`src/rtl/sample_pair_packer.sv`:
```
// sample_pair_packer: packs pairs of signed samples into double-width words
// and buffers them in a small first-word-fall-through FIFO.
// Ports:
//   clk, nrst               clock (rising edge), async active-low reset
//   in_valid/in_ready       sample handshake; in_data is one signed sample
//   in_last                 closes a packet; a lone pending sample leaves as a half word
//   out_valid/out_ready     FIFO head handshake toward egress
//   out_data/keep/last      head word; first sample in the low lane
//   fifo_level              occupied FIFO entries
//   word_cnt                words popped since reset (wraps)
module sample_pair_packer #(
  parameter int unsigned DATA_WIDTH = 8,
  parameter int unsigned DOUT_WIDTH = 16,
  parameter int unsigned FIFO_DEPTH = 4,
  parameter int unsigned AW         = 2
) (
  input  logic                         clk,
  input  logic                         nrst,
  input  logic                         in_valid,
  output logic                         in_ready,
  input  logic signed [DATA_WIDTH-1:0] in_data,
  input  logic                         in_last,
  output logic                         out_valid,
  input  logic                         out_ready,
  output logic [DOUT_WIDTH-1:0]        out_data,
  output logic [1:0]                   out_keep,
  output logic                         out_last,
  output logic [AW:0]                  fifo_level,
  output logic [15:0]                  word_cnt
);

  localparam int unsigned PadW = DOUT_WIDTH - DATA_WIDTH;

  typedef enum logic {
    IDLE = 1'b0,
    HALF = 1'b1
  } state_t;

  typedef struct packed {
    logic [DOUT_WIDTH-1:0] data;
    logic [1:0]            keep;
    logic                  last;
  } word_t;

  state_t                state_q, state_d;
  logic [DATA_WIDTH-1:0] hold_q, hold_d;
  word_t                 mem_q [FIFO_DEPTH];
  logic [AW-1:0]         wr_ptr_q, rd_ptr_q;
  logic [AW:0]           level_q, level_d;
  logic [15:0]           word_cnt_q;

  logic  accept, pop, push;
  word_t push_word;

  // Handshake flags depend only on registered occupancy; no path from out_ready.
  assign in_ready  = (level_q != (AW+1)'(FIFO_DEPTH));
  assign out_valid = (level_q != '0);
  assign accept    = in_valid & in_ready;
  assign pop       = out_valid & out_ready;

  // Pairing FSM: next state, hold register and the word to push.
  always_comb begin
    state_d   = state_q;
    hold_d    = hold_q;
    push      = 1'b0;
    push_word = '0;
    case (state_q)
      IDLE: begin
        if (accept) begin
          if (in_last) begin
            // Lone sample: upper lane is zero, not sign-extended.
            push           = 1'b1;
            push_word.data = {{PadW{1'b0}}, in_data};
            push_word.keep = 2'b01;
            push_word.last = 1'b1;
          end else begin
            hold_d  = in_data;
            state_d = HALF;
          end
        end
      end
      HALF: begin
        if (accept) begin
          push           = 1'b1;
          push_word.data = {in_data, hold_q};
          push_word.keep = 2'b11;
          push_word.last = in_last;
          state_d        = IDLE;
        end
      end
      default: state_d = IDLE;
    endcase
  end

  // Occupancy update; simultaneous push and pop cancel out.
  always_comb begin
    level_d = level_q;
    if (push && !pop) begin
      level_d = level_q + (AW+1)'(1);
    end else if (pop && !push) begin
      level_d = level_q - (AW+1)'(1);
    end
  end

  // FSM and hold register.
  always_ff @(posedge clk or negedge nrst) begin
    if (!nrst) begin
      state_q <= IDLE;
      hold_q  <= '0;
    end else begin
      state_q <= state_d;
      hold_q  <= hold_d;
    end
  end

  // FIFO storage, pointers, occupancy and pop counter.
  always_ff @(posedge clk or negedge nrst) begin
    if (!nrst) begin
      for (int i = 0; i < int'(FIFO_DEPTH); i++) begin
        mem_q[i] <= '0;
      end
      wr_ptr_q   <= '0;
      rd_ptr_q   <= '0;
      level_q    <= '0;
      word_cnt_q <= '0;
    end else begin
      if (push) begin
        mem_q[wr_ptr_q] <= push_word;
        wr_ptr_q        <= wr_ptr_q + AW'(1);
      end
      if (pop) begin
        rd_ptr_q   <= rd_ptr_q + AW'(1);
        word_cnt_q <= word_cnt_q + 16'd1;
      end
      level_q <= level_d;
    end
  end

  // Head entry drives the output payload directly (fall-through).
  assign out_data   = mem_q[rd_ptr_q].data;
  assign out_keep   = mem_q[rd_ptr_q].keep;
  assign out_last   = mem_q[rd_ptr_q].last;
  assign fifo_level = level_q;
  assign word_cnt   = word_cnt_q;

endmodule

```
`config.mk`:
```
export PLATFORM = asap7
export DESIGN_NAME = sample_pair_packer
export DESIGN_NICKNAME = d
export VERILOG_FILES = /design/src/rtl/sample_pair_packer.sv
export SDC_FILE = /design/constraint.sdc
export NUM_CORES = 1
export LEC_CHECK = 0
export BUFFER_PORTS_ARGS = -buffer_cell BUFx4_ASAP7_75t_R
export CELL_PAD_IN_SITES_DETAIL_PLACEMENT = 2
export CELL_PAD_IN_SITES_GLOBAL_PLACEMENT = 2
export CORE_MARGIN = 1
export CORE_UTILIZATION = 41
export CORNER = WC
export CTS_CLUSTER_DIAMETER = 5
export CTS_CLUSTER_SIZE = 16
export DETAILED_ROUTE_END_ITERATION = 10
export GPL_ROUTABILITY_DRIVEN = 0
export PLACE_DENSITY = 0.86
export SLEW_MARGIN = 20
export SYNTH_ARGS = -nofsm -noshare
export SYNTH_HDL_FRONTEND = slang
export SYNTH_SLANG_ARGS = --single-unit
```
`constraint.sdc`:
```
# times in ps, capacitances in fF
create_clock -name clk -period 497 [get_ports clk]
set_input_delay 49.7 -clock clk [delete_from_list [all_inputs] [get_ports clk]]
set_output_delay 49.7 -clock clk [all_outputs]
set_load 5 [all_outputs]
```
# ---- Yosys cells after proc, flatten, opt, wreduce, memory -nomap -nowiden
# Index checks and enable logic that the tools add are counted.
dict set report word_totals {
  regBits 108
  out_inout_bits 40
  wordCells 61
}
dict set report classes {
  addsub 5
  magnitude_cmp 3
  eq_ne 1
  mux 20
  n_bitwise 6
  reduce_logical 8
}
# operator n
set ops {}
lappend ops {{76-bit bitwise mux} 1}
lappend ops {{19-bit 2-to-1 mux} 4}
lappend ops {{19-bit binary-select mux with 2-bit select} 1}
lappend ops {{19-bit demux with 2-bit select} 1}
lappend ops {{19-bit one-hot mux with 2 select lines} 1}
lappend ops {{11-bit 2-to-1 mux} 2}
lappend ops {{16-bit by 1-bit adder with 16-bit output (second input constant)} 1}
lappend ops {{3-bit >= comparator (second input constant)} 2}
lappend ops {{1-bit 2-to-1 mux} 6}
lappend ops {{3-bit 2-to-1 mux} 2}
lappend ops {{2-bit NOT with 3-bit output} 2}
lappend ops {{2-bit by 1-bit adder with 2-bit output (second input constant)} 2}
lappend ops {{1-bit one-hot mux with 2 select lines} 2}
lappend ops {{3-bit by 1-bit adder with 3-bit output (second input constant)} 1}
lappend ops {{1-bit logical AND} 3}
lappend ops {{3-bit by 1-bit < comparator with 1-bit output (second input constant)} 1}
lappend ops {{3-bit inequality test (second input constant)} 1}
lappend ops {{3-bit AND reduction} 1}
lappend ops {{3-bit nonzero test} 1}
lappend ops {{3-bit by 1-bit subtractor with 3-bit output (second input constant)} 1}
lappend ops {{1-bit AND} 2}
lappend ops {{1-bit logical NOT} 2}
lappend ops {{1-bit NOT} 2}
lappend ops {{2-bit nonzero test} 1}

# ---- Logic depth before layout (Yosys ltp)
# Gate-level depths: netlist (run 1).
dict set report depth {
  ltp_word 8
  mapped_depth 6
}

# ---- Worst setup path before layout (run 1)
# OpenSTA, ideal clock, no wires.
dict set report synth_timing {
  path_type {register to register}
  start {register level_q[0] (netlist: fifo_level[0])}
  end {register mem_q[73] (netlist bit)}
  setup_ps 34.1
  t_arrival_ps 402.9
  t_required_ps 462.9
  path_slack_ps 60.0
  path_stages_with_launch 7
  synth_period_minus_slack_ps 437.0
  path_cell_list {DFFASRHQNx1 > AND2x2 > AOI221x1 > BUFx3 > BUFx3 > AND4x1 > AO21x2}
}
dict set report synth_between {
  elab_chain_cells 5
}
# element line
set synth_lines {}
lappend synth_lines {{start: declaration} 49} ;# logic [AW:0] level_q, level_d;
lappend synth_lines {{start signal: assignment} 135} ;# level_q <= level_d;
lappend synth_lines {{3-bit inequality test (*)} 56} ;# assign in_ready = (level_q != (AW+1)'(FIFO_DEPTH));
lappend synth_lines {{1-bit AND (*)} 58} ;# assign accept = in_valid & in_ready;
lappend synth_lines {{19-bit 2-to-1 mux} 83} ;# if (accept) begin
lappend synth_lines {{19-bit one-hot mux with 2 select lines} 67} ;# case (state_q)
lappend synth_lines {{76-bit bitwise mux} 128} ;# mem_q[wr_ptr_q] <= push_word;
lappend synth_lines {{end signal: indexed assignment} 128}
lappend synth_lines {{end: declaration} 47} ;# word_t mem_q [FIFO_DEPTH];
# Every way passes the cells marked *; elsewhere a longest branch is shown, timed or not.
# A chain may end at the register's enable or synchronous reset.

# ---- Worst setup path after layout (run 1)
dict set report layout_timing {
  start {register rd_ptr_q[0]}
  end {output port out_last}
}
dict set report layout_between {
  elab_chain_cells 4
}
# element line
set layout_lines {}
lappend layout_lines {{start: declaration} 48} ;# logic [AW-1:0] wr_ptr_q, rd_ptr_q;
lappend layout_lines {{start signal: assignment} 132} ;# rd_ptr_q <= rd_ptr_q + AW'(1);
lappend layout_lines {{2-bit NOT with 3-bit output (not written as such)} 142} ;# assign out_last = mem_q[rd_ptr_q].last;
lappend layout_lines {{19-bit binary-select mux with 2-bit select} 142}
lappend layout_lines {{19-bit 2-to-1 mux (not written as such) (2 in series)} 142}
lappend layout_lines {{end: declaration} 27} ;# output logic out_last,
# Every way passes these cells. The select of a mux whose other input is x is not followed.

==> run_results.csv, run 1 <==
group,metric,value,unit
floorplan,initial_core_util,0.415,
setup_path,crit_chain,"BUFx6f > BUFx12f > OA211x2 > AO21x1 > BUFx4",
logic_synthesis,synthXorXnorAreaFrac,0.0380,
sta,rsz0062_at_grt,"yes",
sta,tightestPinTransition,214,ps
cells_and_area,instances_no_fill,868,
floorplan,core_area,206,um2
setup_path,startpoint,"rd_ptr_q[0]",
logic_synthesis,syn-cell-area,85.2,um2
logic_synthesis,synth_top_area_frac,0.480,
global_route,grt_overflow_total,0,
setup_path,crit_family,"buffers and inverters",
logic_synthesis,synth_compound_area_frac,0.244,
routing,drtIter0Drc,182,
sta,setup_viol,0,
logic_synthesis,synth.distinct_cells,30,
cells_and_area,drive_gt1_frac,0.274,
floorplan,die_w,16.4,um
logic_synthesis,yosys.area_share.simple,0.142,
floorplan,num_rows,53,
placed_design,numPortBuffers,52,
cells_and_area,design_area,101,um2
logic_synthesis,ys.flop_type,"DFFASRHQNx1",
logic_synthesis,yosysWarnings,1,
global_route,busiest_layer,"M2",
floorplan,die-area,270,um2
global_route,grt_first_pass_wirelength,3.44,mm
setup_path,crit_type,"reg -> out",
cells_and_area,utilization,0.494,
sta,period_needed,488,ps
placed_design,dpl-instance-area,97.3,um2
sta,fmax,2050,MHz
routing,avgRoutedWirePerCell,2.60,um
logic_synthesis,synth.most_common_cell,"DFFASRHQNx1",
setup_path,rr_worst_depth,5,
logic_synthesis,syn_area_per_cell,0.143,um2
cells_and_area,area_growth,19.0,%
sta,slew_headroom,0.331,
routing,viasPerCell,7.34,
power_and_ir_drop,seqPwrFrac,0.315,
status,outcome,"complete, no violations",
power_and_ir_drop,p_sw,0.000505,W
floorplan,ios,53,
logic_synthesis,synth_fa_ha_area_frac,0,
global_route,m4_usage,0.0193,
placed_design,dpl.cell_count,844,
clocking,clock_latency,103,ps
logic_synthesis,async_flop_share,1.00,
power_and_ir_drop,p_leak,908,nW
setup_path,cp.depth,5,
global_route,grt_pass1_vias,6179,
setup_path,crit_slowest_cell,"DFFASRHQNx1",
logic_synthesis,synth_comb_area_leader,"compound AO/OA/AOI/OAI gates",
global_route,grtUsagem2,0.234,
global_route,grt_max_degree,56,
setup_path,path_max_fanout,28,
power_and_ir_drop,power,0.00120,W
logic_synthesis,synth.yosys.seq_area_share,0.480,
clocking,root_buffer,"BUFx4",
power_and_ir_drop,p_clk_frac,0.096,
clocking,cts_buffer_depth,2,
logic_synthesis,syn-instance-count,597,
clocking,cts_buffers,9,
routing,vias,6375,
setup_path,crit_buf_inv,3,
cells_and_area,fin_nets,770,
logic_synthesis,synth.area.top_cells,"DFFASRHQNx1 48%, AO21x1 10%, INVx1 5.4%",
clocking,cts.sinks,108,
sta,tns,0,ps
run,drv_cap,0,
sta,finalCritPeriodShare,0.981,
setup_path,cp_data_required_time,447,ps
setup_path,end_kind,"output port",
routing,dr.pass1.iters,4,
setup_path,rr_startpoint,"fifo_level[2]",
placed_design,hpwl,1.44,mm
sta,finalHoldViolCount,0,
power_and_ir_drop,internal_power,0.000693,W
clocking,h-tree-depth,3,
sta,slew_violations,0,
cells_and_area,n_antenna_cell,0,
sta,fin_worst_skew,8.18,ps
logic_synthesis,synth_common_cells,"108 x DFFASRHQNx1, 106 x INVx1, 101 x AO21x1",
routing,antenna_left,0,
power_and_ir_drop,power.density,11800,mW/mm2
logic_synthesis,yosysTopAreaCell,"DFFASRHQNx1",
setup_path,worst_setup_path_start_kind,"register",
clocking,path_clk_slew,51,ps
worst_hold_path,hold_class,"in -> async",
setup_path,cp_slowest_stage_delay,102,ps
routing,drc,0,
power_and_ir_drop,peakVddDrop,2.43,mV
global_route,grt_util_m3,0.223,
floorplan,die_h,16.4,um
power_and_ir_drop,combPwrFrac,0.588,
routing,wirelength,2.26,mm
setup_path,crit_arrival,438,ps
clocking,cts_tree,"done",
global_route,grt_use_total,0.103,
logic_synthesis,ys_ff_latch,108,
power_and_ir_drop,swShare,0.421,
[registers in the layout, summed over array words and instances (netlist names)]
| name | cells |
|---|---|
| mem_q | 76 |
| word_cnt | 16 |
| hold_q | 8 |
| fifo_level | 3 |
| rd_ptr_q | 2 |
| wr_ptr_q | 2 |
| state_q | 1 |
[area by class of cell]
| class | instances | area [um2] |
|---|---|---|
| tap | 106 | 3.09 |
| sequential | 108 | 40.9 |
| timing repair buffer | 86 | 9.37 |
| inverter | 107 | 4.72 |
| clock buffer | 10 | 1.12 |
| clock inverter | 6 | 1.28 |
| multi-input combinational | 337 | 36.2 |
| tie | 108 | 4.72 |
| fill | 1345 | 104 |
[power groups by stage]
stage	Combinational [W]	Clock [W]	Sequential, W
floorplan	0.000514	0	0.000383
global placement	0.000652	0	0.000382
detailed placement	0.000665	0	0.000385
CTS	0.000686	0.000116	0.000378
global route	0.000734	0.000122	0.000384
finish	0.000705	0.000116	0.000378
[per-stage QoR]
step,setup slack [ps],hold slack (ps)
2_1_floorplan,60.0,21.5
3_3_place_gp,49.5,81.8
3_5_place_dp,36.5,83.0
4_1_cts,0.218,2.58
5_1_grt,-5.90,0.132
6_report,9.41,6.48
[cells by family after synthesis]
family,count (synthesis)
AND/OR/NAND/NOR,127
other,1
AO/OA/AOI/OAI,190
buffers and inverters,151
XOR/XNOR,20
flip-flops,108
[per-layer routing]
metal | up-vias | wire length (um)
M7 | - | 0
M2 | 3733 | 820
M5 | 0 | 40
M3 | 365 | 1200
M6 | 0 | 0
M4 | 39 | 203
M1 | 2238 | -
[placed cells by master, fill, tap and decap left out, drive strengths merged]
| cell type | Yosys | final |
|---|---|---|
| OR5 | 3 | 3 |
| OA211 | 21 | 21 |
| INV | 107 | 110 |
| AOI221 | 1 | 1 |
| AND5 | 18 | 18 |
| AO31 | 16 | 16 |
| AOI21 | 2 | 2 |
| OA21 | 34 | 34 |
| NAND2 | 28 | 28 |
| AO221 | 2 | 2 |
| TIEHI | 1 | 108 |
| AO211 | 1 | 1 |
| BUF | 44 | 96 |
| OR3 | 9 | 9 |
| DFFASRHQN | 108 | 108 |
| AO21 | 103 | 103 |
| AND4 | 20 | 20 |
| AND3 | 12 | 12 |
| AND2 | 9 | 9 |
| NOR2 | 22 | 22 |
| OAI21 | 2 | 2 |
| XNOR2 | 20 | 20 |
| AO32 | 8 | 8 |
| CKINVDC | 0 | 3 |
| OR4 | 6 | 6 |
[worst paths after layout]
check / to / slack, ps
hold reg to reg: mem_q[1] / 82
max in group asynchronous: mem_q[33] / 323
min in group clk: mem_q[30] / 7
setup / recovery: out_last / 9
hold / removal: mem_q[71] / 6
setup reg to reg: mem_q[55] / 22
[repair_timing]
action                                 in CTS  in global routing
setup buffers                               3                  0
hold buffers                                2                  0
pin swaps                                   0                  0
resized for setup                          11                 17
setup endpoints to repair                  19                 19
cloned                                      2                  1
endpoints found under the hold margin      54                  0
No activity file was read; power rests on OpenSTA's default activity.
==> run 2, diff against run 1 <==
--- a/config.mk
+++ b/config.mk
@@ -5,7 +5,7 @@
 export SDC_FILE = /design/constraint.sdc
 export NUM_CORES = 1
 export LEC_CHECK = 0
-export BUFFER_PORTS_ARGS = -buffer_cell BUFx4_ASAP7_75t_R
+export BUFFER_PORTS_ARGS = -buffer_cell BUFx2_ASAP7_75t_R
 export CELL_PAD_IN_SITES_DETAIL_PLACEMENT = 2
 export CELL_PAD_IN_SITES_GLOBAL_PLACEMENT = 2
 export CORE_MARGIN = 1
==> constraint.sdc (replaced) <==
# times in ps, capacitances in fF
create_clock -name clk -period 530 [get_ports clk]
set_input_delay 106 -clock clk [delete_from_list [all_inputs] [get_ports clk]]
set_output_delay 106 -clock clk [all_outputs]
set_load 5 [all_outputs]
==> run 2 against run 1 <==
The run now ends with setup timing unresolved. Die area unchanged. Largest power group unchanged. Non-clock buffer count decreased by 7. Final cell count is 0.81% lower. Register-to-register slack gained 21 ps. Clock skew increased by 0.067 ps. Global-route usage shrank 0.24 points. Worst hold slack better by 22 ps. Worst setup slack lost 11 ps. Via count down 0.53%. First-iteration DRC count shrank 23%. Critical endpoint is now out_data[3]. Largest cell class unchanged.
==> run_results.csv, run 2 (synthesized netlist as in run 1, its figures left out) <==
group,metric,value,unit
status,outcome,"finished with violations",
status,violations,"setup timing",
routing,wl_m3,1.14,mm
setup_path,crit_chain,"BUFx3 > BUFx12f > NAND2x2 > OA211x2 > AO21x1 > BUFx3",
global_route,grt_first_pass_wirelength,3.36,mm
cells_and_area,design_area,99.3,um2
setup_path,r2r_end,"mem_q[14]",
setup_path,crit_end,"out_data[3]",
cells_and_area,top_register,"mem_q",
cells_and_area,final_cell_mix,"108 x DFFASRHQNx1, 108 x TIEHIx1, 104 x INVx1",
power_and_ir_drop,peakVddDrop,2.41,mV
cells_and_area,largest_reg_flops,76,
setup_path,cp_slowest_stage_delay,102,ps
power_and_ir_drop,power.density,11100,mW/mm2
sta,finalHoldViolCount,0,
placed_design,hpwl,1.41,mm
setup_path,worst_setup_path_start_kind,"register",
setup_path,end_kind,"output port",
sta,slew_headroom,0.372,
sta,rsz0062_at_grt,"yes",
clocking,path_clk_slew,49,ps
routing,viasPerCell,7.36,
setup_path,path_max_fanout,7,
setup_path,rr_startpoint,"fifo_level[0]",
routing,avgRoutedWirePerCell,2.57,um
global_route,grt_max_degree,48,
floorplan,num_rows,53,
global_route,grt_overflow_total,0,
setup_path,r2r_setup_slack,43,ps
setup_path,crit_arrival,425,ps
sta,final.setup.worst_slack,-1.17,ps
routing,highest_layer,"M5",
cells_and_area,area_growth,16.5,%
power_and_ir_drop,p_leak,873,nW
floorplan,die_h,16.4,um
clocking,cts_buffer_depth,2,
global_route,grt_use_total,0.100,
clocking,cts_tree,"done",
run,drv_cap,0,
floorplan,initial_core_util,0.415,
sta,setup_viol,6,
clocking,cts_hold_buf,0,
setup_path,cpMostUsedCell,"BUFx3",
cells_and_area,n_antenna_cell,0,
sta,tns,-3.97,ps
sta,finalCritPeriodShare,1.00,
routing,drc,0,
floorplan,ios,53,
setup_path,startpoint,"rd_ptr_q[0]",
setup_path,cp_data_required_time,424,ps
placed_design,dpl-instance-area,95.4,um2
routing,wl_m4,201,um
clocking,clock_latency,102,ps
floorplan,die_w,16.4,um
floorplan,core_area,206,um2
clocking,h-tree-depth,3,
routing,wirelength,2.21,mm
routing,antenna_left,0,
setup_path,crit_type,"reg -> out",
placed_design,numPortBuffers,52,
clocking,root_buffer,"BUFx4",
setup_path,crit_slowest_cell,"DFFASRHQNx1",
sta,tightestPinTransition,201,ps
cells_and_area,fin_nets,763,
sta,fin_worst_skew,8.25,ps
sta,period_needed,531,ps
routing,drtIter0Drc,140,
clocking,cts.sinks,108,
worst_hold_path,hold_class,"in -> async",
sta,fmax,1880,MHz
routing,vias,6341,
floorplan,die-area,270,um2
routing,wl_m2,825,um
cells_and_area,utilization,0.483,
global_route,grt_pass1_vias,6087,
clocking,cts_buffers,9,
cells_and_area,drive_gt1_frac,0.275,
routing,dr.pass1.iters,4,
sta,slew_violations,0,
setup_path,rr_worst_depth,5,
## run 2: cell count changes in the layout (fill, tap and decap cells not counted), sizes merged
cell / previous run / this run
CKINVDC: 3 / 0
INV: 110 / 113
BUF: 96 / 89
## run 2: metrics by stage
stage / cells / hold slack, ps / setup WS [ps] / power [W]
4_1_cts: 860 / 27.9 / -2.80 / 0.00109
6_report: 861 / 28.0 / -1.17 / 0.00110
5_1_grt: 861 / 25.2 / -17.9 / 0.00114
3_5_place_dp: 838 / 84.0 / 56.0 / 0.000950
3_3_place_gp: 838 / 82.5 / 66.0 / 0.000937
2_1_floorplan: 704 / 77.8 / 93.0 / 0.000841
## run 2: what timing repair did
| item | 4_1_cts | 5_1_grt |
|---|---|---|
| gates resized for setup | 43 | 7 |
| pin swaps | 1 | 1 |
| endpoints found under the setup margin | 19 | 19 |
| cloned | 4 | 1 |
| setup buffers | 2 | 0 |
## run 2: worst min-delay path by stage
stage	from	end	slack (ps)	depth (start not counted)
2_1_floorplan	nrst	fifo_level[0]	78	0
3_3_place_gp	mem_q[1]	mem_q[1]	83	1
3_5_place_dp	mem_q[1]	mem_q[1]	84	1
4_1_cts	nrst	mem_q[55]	28	1
5_1_grt	nrst	mem_q[55]	25	1
6_report	nrst	mem_q[55]	28	1
## run 2: final cells by class
type,count,area (um2)
Fill cell,1325,106
Sequential cell,108,40.9
Tie cell,108,4.72
Timing Repair Buffer,79,7.64
Clock buffer,10,1.09
Clock inverter,6,0.583
Multi-Input combinational cell,337,36.6
Inverter,107,4.72
Tap cell,106,3.09
## run 2: routing by layer
| layer | vias up | track usage |
|---|---|---|
| M5 | 0 | 0.0207 |
| M6 | 0 | 0 |
| M4 | 39 | 0.0230 |
| M3 | 376 | 0.213 |
| M2 | 3702 | 0.231 |
| M7 | - | 0 |
| M1 | 2224 | - |
## run 2: power by group
group          internal [W]  leakage, nW  switching (W)
registers          0.000303          250      0.0000569
logic              0.000292          594       0.000346
clock network     0.0000349         28.1      0.0000682
total              0.000630          873       0.000471
## run 2: critical path: cells and delay by family, from the launching register on
kind,cells,cell delay [ps]
AOI/OAI and AO/OA,2,91
buffers and inverters,3,114
and+or+nand+nor,1,13
DFF,1,102
==> run 3, diff against run 2 <==
--- a/config.mk
+++ b/config.mk
@@ -16,6 +16,7 @@
 export DETAILED_ROUTE_END_ITERATION = 10
 export GPL_ROUTABILITY_DRIVEN = 0
 export PLACE_DENSITY = 0.86
+export SETUP_SLACK_MARGIN = 5.0
 export SLEW_MARGIN = 20
 export SYNTH_ARGS = -nofsm -noshare
 export SYNTH_HDL_FRONTEND = slang
==> run 3 against run 2 <==
The flow still finishes with violations (setup timing). Via count down 0.98%. Worst setup slack worse by 2.3 ps. Critical path depth unchanged. Global-route usage up 0.13 points. Utilization about the same. Die area unchanged. Largest cell class unchanged.
==> run_results.csv, run 3 (synthesized netlist as in run 1, its figures left out) <==
group,metric,value,unit
clocking,cts.sinks,108,
sta,fmax,1870,MHz
setup_path,rr_startpoint,"fifo_level[0]",
sta,period_needed,533,ps
floorplan,die_h,16.4,um
sta,tns,-16.7,ps
run,drv_cap,0,
routing,vias,6279,
global_route,grt_pass1_vias,6094,
routing,viasPerCell,7.28,
status,violations,"setup timing",
floorplan,core_area,206,um2
power_and_ir_drop,power,0.00110,W
sta,rsz0062_at_grt,"yes",
floorplan,num_rows,53,
sta,finalHoldViolCount,0,
cells_and_area,final_cell_mix,"108 x DFFASRHQNx1, 108 x TIEHIx1, 104 x INVx1",
setup_path,crit_arrival,427,ps
sta,finalCritPeriodShare,1.01,
floorplan,ios,53,
clocking,root_buffer,"BUFx4",
placed_design,dpl.cell_count,838,
setup_path,end_kind,"output port",
routing,highest_layer,"M5",
sta,fin_worst_skew,9.41,ps
sta,slew_violations,0,
cells_and_area,instances_no_fill,862,
cells_and_area,drive_gt1_frac,0.276,
clocking,clock_latency,103,ps
cells_and_area,fin_nets,764,
sta,slew_headroom,0.360,
cells_and_area,top_register,"mem_q",
routing,antenna_left,0,
placed_design,hpwl,1.41,mm
sta,tightestPinTransition,205,ps
routing,wl_m3,1.15,mm
routing,drc,0,
setup_path,r2r_end,"mem_q[2]",
cells_and_area,n_antenna_cell,0,
cells_and_area,largest_reg_flops,76,
clocking,cts_buffers,9,
setup_path,crit_type,"reg -> out",
setup_path,rr_worst_depth,5,
setup_path,cp_data_required_time,424,ps
setup_path,worst_setup_path_start_kind,"register",
clocking,cts_buffer_depth,2,
sta,final.setup.worst_slack,-3.48,ps
floorplan,die-area,270,um2
sta,setup_viol,9,
setup_path,crit_end,"out_data[3]",
floorplan,die_w,16.4,um
global_route,grt_max_degree,48,
routing,avgRoutedWirePerCell,2.56,um
routing,wl_m4,204,um
clocking,path_clk_slew,50,ps
routing,drtIter0Drc,174,
power_and_ir_drop,power.density,11100,mW/mm2
placed_design,numPortBuffers,52,
placed_design,pre_cts_slack,56.0,ps
global_route,grt_first_pass_wirelength,3.40,mm
routing,wl_m2,817,um
routing,wirelength,2.21,mm
clocking,cts_hold_buf,0,
global_route,grt_overflow_total,0,
clocking,cts_tree,"done",
cells_and_area,area_growth,16.6,%
setup_path,path_max_fanout,7,
routing,dr.pass1.iters,4,
power_and_ir_drop,peakVddDrop,2.40,mV
worst_hold_path,hold_class,"in -> async",
power_and_ir_drop,p_leak,873,nW
setup_path,startpoint,"rd_ptr_q[0]",
global_route,grt_use_total,0.101,
floorplan,initial_core_util,0.415,
sta,holdWs,27.2,ps
setup_path,r2r_setup_slack,44,ps
clocking,h-tree-depth,3,
status,outcome,"finished with violations",
[run 3: cell types whose count changed in the layout (fill, tap and decap cells not counted), sizes merged]
cell  change
BUF       +1
[run 3: layout make-up]
class | count | area (um2)
Clock inverter | 6 | 0.583
Timing Repair Buffer | 80 | 7.71
Fill cell | 1329 | 106
Clock buffer | 10 | 1.09
Multi-Input combinational cell | 337 | 36.6
Tap cell | 106 | 3.09
Sequential cell | 108 | 40.9
Inverter | 107 | 4.72
Tie cell | 108 | 4.72
[run 3: worst min-delay path by stage]
stage / from / end / slack [ps] / depth (start not counted)
floorplan: nrst / fifo_level[0] / 78 / 0
detailed placement: mem_q[1] / mem_q[1] / 84 / 1
global route: nrst / mem_q[55] / 25 / 1
CTS: nrst / mem_q[55] / 28 / 1
global placement: mem_q[1] / mem_q[1] / 83 / 1
finish: nrst / mem_q[55] / 27 / 1
[run 3: worst max-delay path: stages, from the launching register on]
cell         delay, ps
DFFASRHQNx1        103
BUFx3               45
BUFx12f             33
NAND2x1             15
OA211x2             53
AO21x1              36
BUFx3               37
[run 3: timing repair]
| item | 4_1_cts | 5_1_grt |
|---|---|---|
| cloned | 5 | 0 |
| setup endpoints to repair | 19 | 19 |
| pin swaps | 3 | 1 |
| gates resized for setup | 49 | 1 |
| setup buffers | 3 | 0 |
[run 3: power breakdown]
part | internal (W) | leakage [nW] | switching [W]
Clock | 0.0000349 | 28.1 | 0.0000684
Combinational | 0.000292 | 595 | 0.000346
Sequential | 0.000303 | 250 | 0.0000570
Total | 0.000631 | 873 | 0.000471
[run 3: layer usage]
| metal | up-vias | global-route usage |
|---|---|---|
| M1 | 2226 | - |
| M2 | 3640 | 0.234 |
| M3 | 373 | 0.217 |
| M4 | 40 | 0.0230 |
| M5 | 0 | 0.0207 |
| M6 | 0 | 0 |
| M7 | - | 0 |
[run 3: per-stage QoR]
step,instance area (um2),utilization
floorplan,89.9,-
global placement,95.4,0.464
detailed placement,95.4,0.464
CTS,99.4,0.483
global route,99.4,0.484
finish,99.4,0.484
